## src/rtl/adc_sample_fifo.sv

```systemverilog
// Single-clock ADC sample FIFO: first-word-fall-through output, registered fill-level
// status, selectable overflow policy, sticky overflow flag with a saturating drop count.
module adc_sample_fifo #(
    parameter  int DATA_W    = 12,
    parameter  int DEPTH     = 64,
    localparam int AW        = $clog2(DEPTH),
    parameter  int AF_THRESH = 48,
    parameter  int OVF_MODE  = 0,
    parameter  int CNT_W     = 16
) (
    input  logic              I_clk,
    input  logic              I_rst_n,
    input  logic              I_data_we_valid,
    input  logic [DATA_W-1:0] I_data_we,
    input  logic              I_data_rd_ready,
    output logic              O_data_rd_valid,
    output logic [DATA_W-1:0] O_data_rd,
    output logic [AW:0]       O_level,
    output logic              O_full,
    output logic              O_almost_full,
    output logic              O_overflow,
    output logic [CNT_W-1:0]  O_drop_cnt,
    input  logic              I_flush,
    input  logic              I_clr_status
);

    logic [DATA_W-1:0] mem_q [DEPTH];
    logic [AW-1:0]     wr_ptr_q, wr_ptr_d;
    logic [AW-1:0]     rd_ptr_q, rd_ptr_d;
    logic [AW:0]       level_q, level_d;
    logic [DATA_W-1:0] dout_q, dout_d;
    logic              valid_q, full_q, af_q, ovf_q, ovf_d;
    logic [CNT_W-1:0]  cnt_q, cnt_d;
    logic              pop, is_full, do_wr, do_ovw, drop, mem_we;

    // Valid/ready: a sample pops on every cycle where valid and ready are both high;
    // while valid is high and ready low, data and valid hold. Ready alone does nothing.
    assign pop     = valid_q && I_data_rd_ready;
    assign is_full = (level_q == (AW+1)'(DEPTH));
    assign do_wr   = !I_flush && I_data_we_valid && (!is_full || pop);
    assign drop    = !I_flush && I_data_we_valid && is_full && !pop;
    assign do_ovw  = drop && (OVF_MODE != 0);
    assign mem_we  = do_wr || do_ovw;

    always_comb begin
        wr_ptr_d = wr_ptr_q;
        rd_ptr_d = rd_ptr_q;
        level_d  = level_q;
        if (I_flush) begin
            wr_ptr_d = '0;
            rd_ptr_d = '0;
            level_d  = '0;
        end else begin
            if (mem_we)         wr_ptr_d = wr_ptr_q + AW'(1);
            if (pop || do_ovw)  rd_ptr_d = rd_ptr_q + AW'(1);
            level_d = level_q + (AW+1)'(do_wr) - (AW+1)'(pop);
        end
    end

    // The head register is loaded with whatever sits at the new read pointer,
    // bypassing the sample being written this cycle when it lands at that slot.
    always_comb begin
        dout_d = dout_q;
        if (level_d != '0) begin
            if (mem_we && (wr_ptr_q == rd_ptr_d)) dout_d = I_data_we;
            else                                  dout_d = mem_q[rd_ptr_d];
        end
    end

    always_comb begin
        ovf_d = ovf_q;
        cnt_d = cnt_q;
        if (I_clr_status) begin
            ovf_d = drop;
            cnt_d = drop ? CNT_W'(1) : '0;
        end else if (drop) begin
            ovf_d = 1'b1;
            if (cnt_q != '1) cnt_d = cnt_q + CNT_W'(1);
        end
    end

    always_ff @(posedge I_clk) begin
        if (mem_we) mem_q[wr_ptr_q] <= I_data_we;
    end

    always_ff @(posedge I_clk or negedge I_rst_n) begin
        if (!I_rst_n) begin
            wr_ptr_q <= '0;
            rd_ptr_q <= '0;
            level_q  <= '0;
            dout_q   <= '0;
            valid_q  <= 1'b0;
            full_q   <= 1'b0;
            af_q     <= 1'b0;
            ovf_q    <= 1'b0;
            cnt_q    <= '0;
        end else begin
            wr_ptr_q <= wr_ptr_d;
            rd_ptr_q <= rd_ptr_d;
            level_q  <= level_d;
            dout_q   <= dout_d;
            valid_q  <= (level_d != '0);
            full_q   <= (level_d == (AW+1)'(DEPTH));
            af_q     <= (level_d >= (AW+1)'(AF_THRESH));
            ovf_q    <= ovf_d;
            cnt_q    <= cnt_d;
        end
    end

    assign O_data_rd_valid = valid_q;
    assign O_data_rd       = dout_q;
    assign O_level         = level_q;
    assign O_full          = full_q;
    assign O_almost_full   = af_q;
    assign O_overflow      = ovf_q;
    assign O_drop_cnt      = cnt_q;

endmodule

```

## config.mk

```make
export PLATFORM = ihp-sg13g2
export DESIGN_NAME = adc_sample_fifo
export DESIGN_NICKNAME = d
export VERILOG_FILES = /design/src/rtl/adc_sample_fifo.sv
export SDC_FILE = /design/constraint.sdc
export NUM_CORES = 1
export LEC_CHECK = 0
export BUFFER_PORTS_ARGS = -buffer_cell sg13g2_buf_2
export CORE_MARGIN = 25
export CORE_UTILIZATION = 55
export CTS_BUF_LIST = sg13g2_buf_8
export DETAILED_ROUTE_END_ITERATION = 10
export GPL_TIMING_DRIVEN = 0
export PLACE_DENSITY = 0.81
export SETUP_SLACK_MARGIN = 0.02
export SKIP_CTS_REPAIR_TIMING = 1
export SYNTH_ARGS = -nofsm -noshare
export SYNTH_HDL_FRONTEND = slang
export SYNTH_SLANG_ARGS = --single-unit
```

## constraint.sdc

```tcl
create_clock -name I_clk -period 2.55 [get_ports I_clk]
set_clock_uncertainty 0.1 [all_clocks]
set_input_delay 0.1275 -clock I_clk [delete_from_list [all_inputs] [get_ports I_clk]]
set_output_delay 0.1275 -clock I_clk [all_outputs]
set_load 0.02 [all_outputs]
```

## ihp-sg13g2_excerpts/config.mk

```make
# Excerpt of ihp-sg13g2/config.mk
# The design's config.mk overrides what is set with ?=.
export DONT_USE_CELLS += \
sg13g2_lgcp_1 \
sg13g2_sighold \
sg13g2_slgcp_1 \
sg13g2_dfrbp_2
export IO_PLACER_V ?= Metal2
export IO_PLACER_H ?= Metal3
export CORE_MARGIN ?= 17.5
export PLACE_DENSITY ?= 0.65
export MIN_ROUTING_LAYER    ?= Metal2
export MAX_ROUTING_LAYER    ?= Metal5
```

## ihp-sg13g2_excerpts/tech.lef

```lef
# Excerpt of ihp-sg13g2/lef/sg13g2_tech.lef
LAYER Metal1
  TYPE ROUTING ;
  DIRECTION HORIZONTAL ;
  PITCH 0.42 ;
  WIDTH 0.16 ;
END Metal1
LAYER Metal2
  TYPE ROUTING ;
  DIRECTION VERTICAL ;
  PITCH 0.48 ;
  WIDTH 0.20 ;
END Metal2
LAYER Metal3
  TYPE ROUTING ;
  DIRECTION HORIZONTAL ;
  PITCH 0.42 ;
  WIDTH 0.20 ;
END Metal3
LAYER Metal4
  TYPE ROUTING ;
  DIRECTION VERTICAL ;
  PITCH 0.48 ;
  WIDTH 0.20 ;
END Metal4
LAYER Metal5
  TYPE ROUTING ;
  DIRECTION HORIZONTAL ;
  PITCH 0.42 ;
  WIDTH 0.20 ;
END Metal5
# Excerpt of ihp-sg13g2/lef/sg13g2_stdcell.lef
SITE CoreSite
  CLASS CORE ;
  SIZE 0.48 BY 3.78 ;
END CoreSite
```

## ihp-sg13g2_excerpts/setRC.tcl

```tcl
# Excerpt of ihp-sg13g2/setRC.tcl
# Resistance in kohm and capacitance in pF, per um of wire. Final timing uses extracted values instead.
set_layer_rc -layer Metal2 -resistance 2.53519E-03 -capacitance 1.69121E-04
set_layer_rc -layer Metal3 -resistance 1.54329E-03 -capacitance 1.82832E-04
set_layer_rc -layer Metal4 -resistance 6.31424E-04 -capacitance 1.66454E-04
set_layer_rc -layer Metal5 -resistance 6.84051E-04 -capacitance 8.57431E-05
set_wire_rc -signal -resistance 2.07259E-03 -capacitance 1.73072E-04
set_wire_rc -clock -resistance 2.48603E-03 -capacitance 1.44812E-04
```

## ihp-sg13g2_excerpts/cells.lib

```liberty
/* An excerpt, not the whole library; the values are those that the flow read. It holds, for a
   selection of cell families, the type with the most total area after synthesis of the first run.
   Some cells of the worst setup path after layout of the first run are included. Some of that
   path's arcs have their delay table, with only the index points near the path's slews and loads.
   Where several tables fit an arc's edges, the slowest sets its delay; tables that set no delay on
   this path are left out. Other cells, attributes and tables are omitted. */
/* ihp-sg13g2/lib/sg13g2_stdcell_typ_1p20V_25C.lib */
library (sg13g2_stdcell_typ_1p20V_25C) {
  delay_model : table_lookup;
  capacitive_load_unit (1,pf);
  leakage_power_unit : "1pW";
  time_unit : "1ns";
  voltage_unit : "1V";
  nom_temperature : 25;
  nom_voltage : 1.2;
  operating_conditions (sg13g2_stdcell_typ_1p20V_25C) {
    process : 1;
    temperature : 25;
    voltage : 1.2;
  }
  lu_table_template (TIMING_DELAY_7x7ds1) {
    variable_1 : input_net_transition;
    variable_2 : total_output_net_capacitance;
  }
  cell (sg13g2_a221oi_1) {
    area : 14.5152;
    pin (Y) {
      direction : "output";
      function : "!((A1*A2)+(B1*B2)+C1)";
      timing () {
        related_pin : "A2";
        timing_sense : negative_unate;
        timing_type : combinational;
        when : "(A1 * B1 * !B2 * !C1)";
        cell_rise (TIMING_DELAY_7x7ds1) {
          index_1 ("0.0186, 0.0966, 0.174");
          index_2 ("0.001, 0.0234");
          values ( \
            "0.118621, 0.318279", \
            "0.148888, 0.349803", \
            "0.16945, 0.373222" \
          );
        }
      }
    }
    pin (A1) {
      direction : "input";
      capacitance : 0.00296655;
      rise_capacitance : 0.00294125;
      fall_capacitance : 0.00299185;
    }
    pin (A2) {
      direction : "input";
      capacitance : 0.00300247;
      rise_capacitance : 0.00305076;
      fall_capacitance : 0.00295419;
    }
    pin (B1) {
      direction : "input";
      capacitance : 0.00292453;
      rise_capacitance : 0.00291621;
      fall_capacitance : 0.00293285;
    }
    pin (B2) {
      direction : "input";
      capacitance : 0.00302059;
      rise_capacitance : 0.00308525;
      fall_capacitance : 0.00295594;
    }
    pin (C1) {
      direction : "input";
      capacitance : 0.0028559;
      rise_capacitance : 0.00293337;
      fall_capacitance : 0.00277843;
    }
  }
  cell (sg13g2_and4_1) {
    area : 14.5152;
    pin (X) {
      direction : "output";
      function : "(A*B*C*D)";
      timing () {
        related_pin : "C";
        timing_sense : positive_unate;
        timing_type : combinational;
        cell_rise (TIMING_DELAY_7x7ds1) {
          index_1 ("0.0186, 0.0966");
          index_2 ("0.001, 0.0234");
          values ( \
            "0.135677, 0.218892", \
            "0.163985, 0.247489" \
          );
        }
      }
    }
    pin (A) {
      direction : "input";
      capacitance : 0.00236977;
      rise_capacitance : 0.0023564;
      fall_capacitance : 0.00238314;
    }
    pin (B) {
      direction : "input";
      capacitance : 0.00249579;
      rise_capacitance : 0.00253026;
      fall_capacitance : 0.00246131;
    }
    pin (C) {
      direction : "input";
      capacitance : 0.00249119;
      rise_capacitance : 0.00253497;
      fall_capacitance : 0.00244741;
    }
    pin (D) {
      direction : "input";
      capacitance : 0.00249915;
      rise_capacitance : 0.00255237;
      fall_capacitance : 0.00244592;
    }
  }
  cell (sg13g2_buf_16) {
    area : 45.36;
    pin (X) {
      direction : "output";
      function : "A";
      timing () {
        related_pin : "A";
        timing_sense : positive_unate;
        timing_type : combinational;
        cell_fall (TIMING_DELAY_7x7ds1) {
          index_1 ("0.0966, 0.174");
          index_2 ("0.001, 0.3744, 0.624");
          values ( \
            "0.100157, 0.167888, 0.203552", \
            "0.124746, 0.194519, 0.230303" \
          );
        }
      }
    }
    pin (A) {
      direction : "input";
      capacitance : 0.0170499;
      rise_capacitance : 0.0173358;
      fall_capacitance : 0.016764;
    }
  }
  cell (sg13g2_dfrbpq_1) {
    area : 48.9888;
    cell_leakage_power : 510.516;
    pin (Q) {
      direction : "output";
      function : "IQ";
    }
    pin (CLK) {
      direction : "input";
      capacitance : 0.00276968;
      rise_capacitance : 0.00296935;
      fall_capacitance : 0.00253673;
    }
    pin (D) {
      direction : "input";
      capacitance : 0.00141962;
      rise_capacitance : 0.00140953;
      fall_capacitance : 0.00142972;
    }
    pin (RESET_B) {
      direction : "input";
      capacitance : 0.00508666;
      rise_capacitance : 0.00509659;
      fall_capacitance : 0.00507838;
    }
    ff (IQ,IQN) {
      clear : "RESET_B'";
      clocked_on : "CLK";
      next_state : "D";
    }
  }
  cell (sg13g2_inv_16) {
    area : 34.4736;
    pin (Y) {
      direction : "output";
      function : "!(A)";
      timing () {
        related_pin : "A";
        timing_sense : negative_unate;
        timing_type : combinational;
        cell_rise (TIMING_DELAY_7x7ds1) {
          index_1 ("0.0186, 0.0966");
          index_2 ("0.001, 0.3744, 0.624");
          values ( \
            "0.0190126, 0.0883984, 0.131994", \
            "0.0333817, 0.130561, 0.175759" \
          );
        }
      }
    }
    pin (A) {
      direction : "input";
      capacitance : 0.0435406;
      rise_capacitance : 0.0443145;
      fall_capacitance : 0.0427666;
    }
  }
  cell (sg13g2_mux2_1) {
    area : 18.144;
    cell_leakage_power : 246.339;
    pin (X) {
      direction : "output";
      function : "(!S*A0)+(S*A1)";
    }
    pin (A0) {
      direction : "input";
      capacitance : 0.00278055;
      rise_capacitance : 0.00282301;
      fall_capacitance : 0.00273808;
    }
    pin (A1) {
      direction : "input";
      capacitance : 0.00288461;
      rise_capacitance : 0.0029269;
      fall_capacitance : 0.00284232;
    }
    pin (S) {
      direction : "input";
      capacitance : 0.00505031;
      rise_capacitance : 0.00509659;
      fall_capacitance : 0.00500403;
    }
  }
  cell (sg13g2_mux2_2) {
    area : 19.9584;
    pin (X) {
      direction : "output";
      function : "(!S*A0)+(S*A1)";
      timing () {
        related_pin : "S";
        timing_sense : negative_unate;
        timing_type : combinational;
        when : "(A0 * !A1)";
        cell_fall (TIMING_DELAY_7x7ds1) {
          index_1 ("0.0186, 0.0966");
          index_2 ("0.001, 0.0468");
          values ( \
            "0.15996, 0.238554", \
            "0.193317, 0.272163" \
          );
        }
      }
    }
    pin (A0) {
      direction : "input";
      capacitance : 0.00277208;
      rise_capacitance : 0.00281155;
      fall_capacitance : 0.0027326;
    }
    pin (A1) {
      direction : "input";
      capacitance : 0.00287527;
      rise_capacitance : 0.00291488;
      fall_capacitance : 0.00283566;
    }
    pin (S) {
      direction : "input";
      capacitance : 0.00504218;
      rise_capacitance : 0.0050886;
      fall_capacitance : 0.00499575;
    }
  }
  cell (sg13g2_nand2_1) {
    area : 7.2576;
    cell_leakage_power : 81.2456;
    pin (Y) {
      direction : "output";
      function : "!(A*B)";
    }
    pin (A) {
      direction : "input";
      capacitance : 0.00288593;
      rise_capacitance : 0.00292764;
      fall_capacitance : 0.00284422;
    }
    pin (B) {
      direction : "input";
      capacitance : 0.00297812;
      rise_capacitance : 0.00309603;
      fall_capacitance : 0.0028602;
    }
  }
  cell (sg13g2_nor4_1) {
    area : 10.8864;
    pin (Y) {
      direction : "output";
      function : "!(A+B+C+D)";
      timing () {
        related_pin : "C";
        timing_sense : negative_unate;
        timing_type : combinational;
        cell_fall (TIMING_DELAY_7x7ds1) {
          index_1 ("0.174, 0.3294, 0.6408");
          index_2 ("0.001, 0.0234");
          values ( \
            "0.0762581, 0.164032", \
            "0.0988753, 0.218884", \
            "0.128001, 0.298578" \
          );
        }
      }
    }
    pin (A) {
      direction : "input";
      capacitance : 0.00298675;
      rise_capacitance : 0.0029524;
      fall_capacitance : 0.00302109;
    }
    pin (B) {
      direction : "input";
      capacitance : 0.003003;
      rise_capacitance : 0.00299387;
      fall_capacitance : 0.00301212;
    }
    pin (C) {
      direction : "input";
      capacitance : 0.00297233;
      rise_capacitance : 0.00298617;
      fall_capacitance : 0.00295848;
    }
    pin (D) {
      direction : "input";
      capacitance : 0.00283259;
      rise_capacitance : 0.00292446;
      fall_capacitance : 0.00274073;
    }
  }
  cell (sg13g2_o21ai_1) {
    area : 9.072;
    pin (Y) {
      direction : "output";
      function : "!((A1+A2)*B1)";
      timing () {
        related_pin : "A2";
        timing_sense : negative_unate;
        timing_type : combinational;
        cell_rise (TIMING_DELAY_7x7ds1) {
          index_1 ("0.174, 0.3294, 0.6408");
          index_2 ("0.0234, 0.039");
          values ( \
            "0.286795, 0.394957", \
            "0.351492, 0.466028", \
            "0.454787, 0.590403" \
          );
        }
      }
    }
    pin (A1) {
      direction : "input";
      capacitance : 0.00337155;
      rise_capacitance : 0.00346418;
      fall_capacitance : 0.00327892;
    }
    pin (A2) {
      direction : "input";
      capacitance : 0.0033406;
      rise_capacitance : 0.00352754;
      fall_capacitance : 0.00315366;
    }
    pin (B1) {
      direction : "input";
      capacitance : 0.00320963;
      rise_capacitance : 0.00329962;
      fall_capacitance : 0.00311964;
    }
  }
}
```

# After elaboration in Yosys (flattened, before gate mapping)
# Memory sizes are Yosys's and may differ from the RTL's. A register that Yosys moved wholly into a read port is not among the register bits.
# Index checks and enable logic that the tools add are counted.
dict set report op_classes {
  addsub 5
  order_cmp 1
  n_eq_ne 3
  mux 13
  reduce_logical 15
}
# operator n
set ops {}
lappend ops {{$mux W16} 3}
lappend ops {{$mux W6} 4}
lappend ops {{$add A16 B1 Y16 const B} 1}
lappend ops {{$ne A16 B16 Y1 const B} 1}
lappend ops {{$eq A7 B7 Y1 const B} 2}
lappend ops {{$add A6 B1 Y6 const B} 2}
lappend ops {{$add A7 B1 Y7} 1}
lappend ops {{$ge A7 B6 Y1 const B} 1}
lappend ops {{$mux W7} 1}
lappend ops {{$reduce_bool A7 Y1} 1}
lappend ops {{$sub A7 B1 Y7} 1}
lappend ops {{$reduce_bool A2 Y1} 3}
lappend ops {{$logic_and A1 B1 Y1} 5}
lappend ops {{$mux W1} 5}
lappend ops {{$logic_not A1 Y1} 4}
lappend ops {{$reduce_and A2 Y1} 1}
lappend ops {{$logic_or A1 B1 Y1} 1}
dict set report totals {
  register_bits 39
  ram_bits 768
  in_bits 18
  elab_cells 46
  memories 1
}
# name words word_bits rd rd_clocked_by_memory_dff write_ports line
set memory_table {}
lappend memory_table {mem_q 64 12 1 1 1 27} ;# logic [DATA_W-1:0] mem_q [DEPTH];

# Logic depth before layout (Yosys ltp)
# Gate-level depths: netlist of the first run.
dict set report depth {
  depth_word 8
  ltp_mapped 15
}

# Worst setup path after synthesis of the first run
# No wires, ideal clock.
dict set report synth_timing {
  kind {reg2reg}
  start {reg valid_q, in the netlist O_data_rd_valid}
  end {reg dout_q[6], in the netlist O_data_rd[6] (read register of mem_q)}
  setup_time_ps 119
  arrival_time_ps 1745
  t_required_ps 2331
  path_slack_ps 586
  stages_incl_launch_ff 13
  n_path_buf 5
  period_less_slack_ps 1964
  cell_sequence {dfrbpq_1 buf_16 and4_1 buf_4 mux2_1 buf_8 buf_8 buf_4 mux4_1 a21o_1 a221oi_1 a22oi_1 a21o_1}
}
dict set report synth_via {
  elab_chain_len 7
}
# item line
set synth_rtl {}
lappend synth_rtl {{start: declaration} 32} ;# logic valid_q, full_q, af_q, ovf_q, ovf_d;
lappend synth_rtl {{start signal: assignment} 102} ;# valid_q <= (level_d != '0);
lappend synth_rtl {{$logic_and A1 B1 Y1 (*)} 38} ;# assign pop = valid_q && I_data_rd_ready;
lappend synth_rtl {{$logic_or A1 B1 Y1} 40} ;# assign do_wr = !I_flush && I_data_we_valid && (!is_full || pop);
lappend synth_rtl {{$logic_and A1 B1 Y1} 40}
lappend synth_rtl {{$add A7 B1 Y7} 56} ;# level_d = level_q + (AW+1)'(do_wr) - (AW+1)'(pop);
lappend synth_rtl {{$sub A7 B1 Y7} 56}
lappend synth_rtl {{$mux W7} 49} ;# if (I_flush) begin
lappend synth_rtl {{$reduce_bool A7 Y1} 64} ;# if (level_d != '0) begin
lappend synth_rtl {{end: declaration} 31} ;# logic [DATA_W-1:0] dout_q, dout_d;
# Mark *: on every way between the ends. The rest lies on a longest branch, timed or not.
# A chain may end at the register's enable or synchronous reset.

# Worst setup path in the final report of the first run
dict set report layout_timing {
  start {reg rd_ptr_q[0]}
  end {reg dout_q[8], in the netlist O_data_rd[8] (read register of mem_q)}
}
dict set report layout_via {
  elab_chain_len 3
}
# item line
set layout_rtl {}
lappend layout_rtl {{start: declaration} 29} ;# logic [AW-1:0] rd_ptr_q, rd_ptr_d;
lappend layout_rtl {{start signal: assignment} 99} ;# rd_ptr_q <= rd_ptr_d;
lappend layout_rtl {{$add A6 B1 Y6} 55} ;# if (pop || do_ovw) rd_ptr_d = rd_ptr_q + AW'(1);
lappend layout_rtl {{$mux W6 (*)} 55}
lappend layout_rtl {{$mux W6 (*)} 49}
# Marked as above.

# The excerpt's cells in the synthesized netlist of the first run
# cell n total_area_um2
set synth_cell_usage {}
lappend synth_cell_usage {dfrbpq_1 819 40121.8}
lappend synth_cell_usage {mux2_1 828 15023.2}
lappend synth_cell_usage {nand2_1 198 1437.0}
lappend synth_cell_usage {o21ai_1 136 1233.8}
lappend synth_cell_usage {a221oi_1 51 740.3}
lappend synth_cell_usage {buf_16 5 226.8}
lappend synth_cell_usage {nor4_1 10 108.9}
lappend synth_cell_usage {and4_1 4 58.1}
lappend synth_cell_usage {{other types (34)} 992 13084.1}
lappend synth_cell_usage {{all cells} 3043 72033.9}

# Worst setup path after layout of the first run, arc by arc
# Extracted parasitics: loads include the wires, and delays are computed at the effective capacitance, not at the whole load.
dict set report layout_launch {
  kind {reg2reg}
  launch_clock_arrival_ns 0.4134
}
# cell arc edges input_wire_delay_ns in_slew_ns fanout load_cap_pF cell_delay_ns
set layout_path_arcs {}
lappend layout_path_arcs {dfrbpq_2 CLK->Q rise->rise 0.0000 0.0371 2 0.0226 0.2102}
lappend layout_path_arcs {buf_1 A->X rise->rise 0.0001 0.0578 1 0.0059 0.0808}
lappend layout_path_arcs {and4_1 C->X rise->rise 0.0001 0.0344 1 0.0139 0.1892}
lappend layout_path_arcs {buf_8 A->X rise->rise 0.0002 0.0810 3 0.0195 0.0934}
lappend layout_path_arcs {mux2_2 S->X rise->fall 0.0002 0.0258 1 0.0383 0.2256}
lappend layout_path_arcs {buf_16 A->X fall->fall 0.0022 0.0973 8 0.1392 0.1248}
lappend layout_path_arcs {inv_16 A->Y fall->rise 0.0012 0.0426 3 0.0834 0.0394}
lappend layout_path_arcs {buf_16 A->X rise->rise 0.0017 0.0332 2 0.0335 0.0693}
lappend layout_path_arcs {buf_16 A->X rise->rise 0.0010 0.0227 7 0.0849 0.0722}
lappend layout_path_arcs {buf_4 A->X rise->rise 0.0066 0.0358 3 0.0721 0.1374}
lappend layout_path_arcs {buf_8 A->X rise->rise 0.0006 0.0866 8 0.1134 0.1294}
lappend layout_path_arcs {a221oi_1 A2->Y rise->fall 0.0003 0.0703 1 0.0154 0.1433}
lappend layout_path_arcs {o21ai_1 A2->Y fall->rise 0.0004 0.1782 1 0.0313 0.3432}
lappend layout_path_arcs {nor4_1 C->Y rise->fall 0.0012 0.3367 1 0.0042 0.1171}
lappend layout_path_arcs {or3_1 B->X fall->fall 0.0000 0.0821 1 0.0097 0.1801}
lappend layout_path_arcs {a221oi_1 A2->Y fall->rise 0.0002 0.0529 1 0.0048 0.1656}
dict set report layout_capture {
  arrival_time_ns 2.7502
  t_required_ns 2.7149
  path_slack_ns -0.0353
}

==> flow_metrics.env, run 1 <==
export IMPL_critical_path_class="reg2reg"
export IMPL_hold_slack_ns=0.119
export IMPL_fillCellCount=5573
export IMPL_die_w_um=412
export IMPL_clock_latency_ns=0.42
export IMPL_grt_pass1_vias=28729
export IMPL_numPortBuffers=49
export IMPL_nets=4329
export IMPL_start_util_pct=55.5
export IMPL_register_area_um2=40100
export IMPL_rsz0062_at_grt="true"
export IMPL_top_layer="Metal5"
export IMPL_die_h_um=412
export IMPL_hold_path_class="in2reg"
export IMPL_seq_area_frac_synth_pct=55.7
export IMPL_final_core_util_pct=66.6
export IMPL_fin_cells=4319
export IMPL_fin_crit_ns=2.59
export IMPL_cts_buffers=120
export IMPL_grtUsageTotal_pct=15.4
export IMPL_path_max_fanout=8
export IMPL_drive_gt1_share_pct=13.1
export IMPL_synth_most_common_cell="mux2_1"
export IMPL_drv_slew=0
export IMPL_ir_drop_mv=7.19
export IMPL_die_area_um2=170000
export IMPL_leakage_nw=3350
export IMPL_drtAntennaViolNets=0
export IMPL_wl_per_cell_um=48.8
export IMPL_netlist_area_leader_share_pct=55.7
export IMPL_htree_levels=4
export IMPL_slew_headroom_pct=79.1
export IMPL_grt_overflow_total=0
export IMPL_worst_slew_pin_slew_ns=0.524
export IMPL_r2r_cells=15
export IMPL_netlist_area_um2=72000
export IMPL_multiInputGateArea_um2=28200
export IMPL_crit_path_start_kind="flop"
export IMPL_fin_setup_tns_ns=-0.0514
export IMPL_n_antenna_cell=0
export IMPL_drv_fanout=1
export IMPL_ioPinCount=57
export IMPL_root_buffer="buf_8"
export IMPL_tritoncts="built"
export IMPL_worstPathArrival_ns=2.75
export IMPL_violations="max-fanout violations, negative setup slack"
export IMPL_finalWorstSetupSlack_ns=-0.0353
export IMPL_synth_top_area_cell="dfrbpq_1"
export IMPL_wl_metal3_mm=91.0
export IMPL_ys_top_cells_by_area="dfrbpq_1 (56%), mux2_1 (21%), mux4_1 (6.5%), nand2_1 (2.0%), o21ai_1 (1.7%)"
export IMPL_grt_max_degree=17
export IMPL_core_area_um2=130000
export IMPL_hold_depth=5
export IMPL_fmax_ghz=0.387
export IMPL_stdcell_area_um2=86500
export IMPL_status="complete, but fails checks"
export IMPL_worstSetupEndpointType="flop"
export IMPL_place_congestion=0.560
export IMPL_min_period_over_period_pct=101
export IMPL_firstDrtPassIters=5
export IMPL_syn_inst=3043
export IMPL_vias=30034
export IMPL_synth_commonest_cells="mux2_1 (828), dfrbpq_1 (819), nand2_1 (198)"
export IMPL_row_count=95
export IMPL_drtIter0Drc=3254
export IMPL_yosysUniqueCellTypes=42
export IMPL_powerDensity_nw_per_um2=318
export IMPL_nWellTaps=0
export IMPL_dp_cells=4121
export IMPL_grt_first_pass_wirelength_mm=278
export IMPL_drc=0
export IMPL_dr_wl_metal4_mm=26.9
export IMPL_placed_area_um2=79900
export IMPL_ys_ff_latch=819
export IMPL_syn_area_per_cell_um2=23.7
export IMPL_cts_buffer_depth=3
export IMPL_maxCapViolCount=0
export IMPL_critPathRequiredTime_ns=2.71
export IMPL_hold_viol_final=0
export IMPL_cts_sinks=819
export IMPL_dp_hpwl_mm=165
export IMPL_synthFlopType="dfrbpq_1"
export IMPL_setup_viol=3
export IMPL_clk_pin_slew_worst_paths_ns=0.04
export IMPL_wirelength_mm=211
export IMPL_antenna_found_initial=3
export IMPL_via_per_inst=6.95
export IMPL_yosys_warnings=1
export IMPL_areaGrowthSynthToFinish_pct=20.0
export IMPL_drt_metal2_wl_mm=88.7
[flip-flops by register name (all words and copies together) (netlist names)]
signal	count
mem_q	768
O_data_rd_valid	1
O_drop_cnt	16
O_full	1
O_data_rd	12
wr_ptr_q	6
O_overflow	1
O_almost_full	1
O_level	7
rd_ptr_q	6
[critical path, stage by stage, from the launching register on]
cell and delay, ns:
dfrbpq_2 0.21, buf_1 0.08, and4_1 0.19, buf_8 0.09
mux2_2 0.23, buf_16 0.12, inv_16 0.04, buf_16 0.07
buf_16 0.07, buf_4 0.14, buf_8 0.13, a221oi_1 0.14
o21ai_1 0.34, nor4_1 0.12, or3_1 0.18, a221oi_1 0.17
[per-stage QoR]
stage / setup slack, ns / total power, mW
after floorplan: 0.586 / 19.4
after global placement: -0.219 / 20.1
after detailed placement: -1.62 / 20.3
after CTS: -1.62 / 27.0
after global routing: -0.0690 / 27.9
final: -0.0353 / 27.5
[cell families (layout without fill, tap and decap cells)]
logic type	count (synthesis)	after routing	share of synthesized area (%)
buf+inv	382	891	5.32
simple gates	539	539	6.34
flops	819	819	55.7
mux	951	951	27.4
other cells	1	768	0.0101
xor+xnor	39	39	0.786
compound gates	312	312	4.48
[layout by cell type, fill, tap and decap left out, drive strengths merged, types with 20 or more instances in the layout]
cell | netlist | layout
nor3 | 20 | 20
a22oi | 36 | 36
mux2 | 828 | 828
xnor2 | 28 | 28
mux4 | 123 | 123
dfrbpq | 819 | 819
nand2 | 202 | 202
nand2b | 29 | 29
o21ai | 136 | 136
and2 | 39 | 39
buf | 337 | 830
nor2 | 111 | 111
a221oi | 51 | 51
a21oi | 74 | 74
tiehi | 1 | 768
nand3 | 57 | 57
inv | 45 | 46
[cell type report]
| cell class | count | area share [%] |
|---|---|---|
| tie | 768 | 6.45 |
| timing repair buffer | 381 | 5.68 |
| multi-input combinational | 1841 | 32.6 |
| inverter | 45 | 0.361 |
| clock buffer | 129 | 3.52 |
| sequential | 819 | 46.4 |
| clock inverter | 1 | 0.0126 |
| buffer | 335 | 4.95 |
[metal layers]
layer / up-vias / track usage (%)
Metal1: 13453 / -
Metal2: 14221 / 32.8
Metal5: - / 0.840
Metal4: 243 / 4.33
Metal3: 2117 / 24.8
[worst paths after layout]
path	startpoint	endpoint	slack, ns
worst max-delay path	rd_ptr_q[0]	O_data_rd[8]	-0.04
worst min-delay path	I_data_rd_ready	O_level[0]	0.12
worst max register to register	rd_ptr_q[0]	O_data_rd[8]	-0.04
worst min register to register	mem_q[48][10]	mem_q[48][10]	0.19
max in group asynchronous	I_rst_n	O_almost_full	0.80
min in group asynchronous	I_rst_n	O_data_rd[3]	0.20
[power breakdown]
part	internal, mW	switching, mW
clock	3.72	3.28
sequential	17.8	0.176
combinational	1.06	1.49
(Power assumes the default switching activity.)
==> run 2: changes to the inputs <==
--- a/config.mk
+++ b/config.mk
@@ -7,11 +7,11 @@
 export LEC_CHECK = 0
 export BUFFER_PORTS_ARGS = -buffer_cell sg13g2_buf_2
 export CORE_MARGIN = 25
-export CORE_UTILIZATION = 55
+export CORE_UTILIZATION = 45
 export CTS_BUF_LIST = sg13g2_buf_8
 export DETAILED_ROUTE_END_ITERATION = 10
 export GPL_TIMING_DRIVEN = 0
-export PLACE_DENSITY = 0.81
+export PLACE_DENSITY = 0.7
 export SETUP_SLACK_MARGIN = 0.02
 export SKIP_CTS_REPAIR_TIMING = 1
 export SYNTH_ARGS = -nofsm -noshare
==> run 2 against run 1 <==
Against the previous run: power is 0.40% higher; worst setup slack worse by 0.12 ns; critical endpoint is now O_data_rd[3]; largest cell class unchanged; non-clock buffer count shrank 3; the run still ends with max-fanout violations, negative setup slack unresolved; sequential power about the same.
==> flow_metrics.env, run 2 (synthesized netlist as in run 1, its figures left out) <==
export IMPL_status="complete, but fails checks"
export IMPL_violations="max-fanout violations, negative setup slack"
export IMPL_cts_buffer_depth=3
export IMPL_grtUsageTotal_pct=13.5
export IMPL_r2r_cells=15
export IMPL_slowest_delay_ns=0.28
export IMPL_finalWorstSetupSlack_ns=-0.155
export IMPL_dr_wl_metal4_mm=22.0
export IMPL_slowest_stage="a221oi_1"
export IMPL_wirelength_mm=217
export IMPL_worstPathArrival_ns=2.85
export IMPL_reg2reg_slack_ns=-0.15
export IMPL_dp_cells=4120
export IMPL_layout_commonest_cell="mux2_1"
export IMPL_hold_path_class="in2async"
export IMPL_leakage_nw=5090
export IMPL_clk_pin_slew_worst_paths_ns=0.04
export IMPL_multiInputGateArea_um2=28200
export IMPL_start_util_pct=45.4
export IMPL_via_per_inst=6.84
export IMPL_maxCapViolCount=0
export IMPL_core_area_um2=159000
export IMPL_min_period_over_period_pct=106
export IMPL_cp_cell_sequence="buf_16 > buf_2 > and3_2 > buf_8 > mux2_1 > buf_2 > buf_4 > buf_16 > buf_2 > buf_4 > buf_2 > buf_4 > mux2_1 > a221oi_1 > o21ai_1"
export IMPL_fin_crit_ns=2.70
export IMPL_largest_register_ffs=768
export IMPL_row_count=105
export IMPL_register_area_um2=40100
export IMPL_drtAntennaViolNets=0
export IMPL_die_h_um=450
export IMPL_wl_metal3_mm=99.5
export IMPL_nets=4326
export IMPL_grt_max_degree=17
export IMPL_worst_slew_pin_slew_ns=0.631
export IMPL_critPathRequiredTime_ns=2.69
export IMPL_wl_per_cell_um=50.3
export IMPL_grt_overflow_total=0
export IMPL_numPortBuffers=49
export IMPL_slew_headroom_pct=74.8
export IMPL_final_cell_mix="mux2_1 (827), dfrbpq_1 (817), tiehi (768), buf_1 (319), buf_2 (208)"
export IMPL_fin_setup_tns_ns=-0.261
export IMPL_setup_viol=3
export IMPL_drc=0
export IMPL_drv_slew=0
export IMPL_crit_path_start_kind="flop"
export IMPL_vias=29540
export IMPL_cts_buffers=120
export IMPL_drive_gt1_share_pct=13.1
export IMPL_tritoncts="built"
export IMPL_busiest_layer="Metal2"
export IMPL_dp_hpwl_mm=173
export IMPL_drtIter0Drc=3131
export IMPL_powerDensity_nw_per_um2=319
export IMPL_clock_latency_ns=0.41
export IMPL_reg2reg_from="rd_ptr_q[0]"
export IMPL_n_antenna_cell=0
export IMPL_drt_metal2_wl_mm=93.4
export IMPL_path_max_fanout=8
export IMPL_top_register="mem_q"
export IMPL_fillCellCount=8055
export IMPL_rsz0062_at_grt="true"
export IMPL_ioPinCount=57
export IMPL_grt_first_pass_wirelength_mm=286
export IMPL_use_metal2_pct=29.5
export IMPL_die_area_um2=203000
export IMPL_antenna_found_initial=3
export IMPL_grt_pass1_vias=28531
export IMPL_die_w_um=450
export IMPL_grt_util_metal4_pct=2.44
export IMPL_nWellTaps=0
export IMPL_fmax_ghz=0.370
export IMPL_cpMostUsedCell="buf_2"
export IMPL_areaGrowthSynthToFinish_pct=20.1
export IMPL_use_metal3_pct=22.6
export IMPL_firstDrtPassIters=5
export IMPL_regToRegEndpoint="O_data_rd[3]"
export IMPL_htree_levels=4
export IMPL_root_buffer="buf_8"
export IMPL_place_congestion=0.558
export IMPL_fin_cells=4319
export IMPL_finalPower_mw=27.6
export IMPL_cts_sinks=819
export IMPL_worstSetupEndpointType="flop"
export IMPL_drv_fanout=1
export IMPL_critical_path_class="reg2reg"
export IMPL_ir_drop_mv=7.97
export IMPL_hold_viol_final=0
[run 2: changes by cell type in the layout (fill, tap and decap cells not counted), sizes merged]
cell	before	now
buf	830	827
inv	46	49
[run 2: area by class of cell]
class / count / area share (%)
Buffer: 334 / 4.87
Tie cell: 768 / 6.44
Inverter: 45 / 0.369
Sequential cell: 819 / 46.4
Clock buffer: 129 / 3.52
Clock inverter: 4 / 0.0273
Multi-Input combinational cell: 1841 / 32.6
Timing Repair Buffer: 379 / 5.73
[run 2: how the worst max path moves through the flow]
stage | from | endpoint | depth (start not counted)
floorplan | O_data_rd_valid | O_data_rd[6] | 12
global placement | rd_ptr_q[2] | O_data_rd[3] | 13
detailed placement | O_data_rd_valid | O_data_rd[3] | 17
CTS | O_data_rd_valid | O_data_rd[3] | 17
global route | O_data_rd_valid | O_data_rd[3] | 16
finish | rd_ptr_q[0] | O_data_rd[3] | 15
[run 2: power breakdown]
part / switching [mW] / internal (mW)
Sequential: 0.164 / 17.8
Clock: 3.36 / 3.72
Combinational: 1.54 / 1.05
Total: 5.06 / 22.6
[run 2: per-stage QoR]
step / setup WS [ns] / hold WS [ns] / instance area, um^2 / util [%]
after CTS: -1.89 / -0.294 / 83000 / 52.4
after global routing: -0.165 / 0.0357 / 86500 / 54.6
after global placement: -0.290 / 0.173 / 78000 / 49.2
after detailed placement: -1.84 / 0.172 / 79900 / 50.4
final: -0.155 / 0.0793 / 86500 / 54.6
after floorplan: 0.586 / 0.125 / 77600 / -
[run 2: per-layer routing]
metal	part of all wire [%]	vias up
Metal5	1.1	-
Metal4	10	135
Metal3	46	1703
Metal2	43	14259
Metal1	-	13443
[run 2: critical path: cells and delay by family (launching register included)]
family	cells	cell delay, ns
buf+inv	10	1.24
compound gates	2	0.51
mux	2	0.28
flops	1	0.21
simple gates	1	0.17
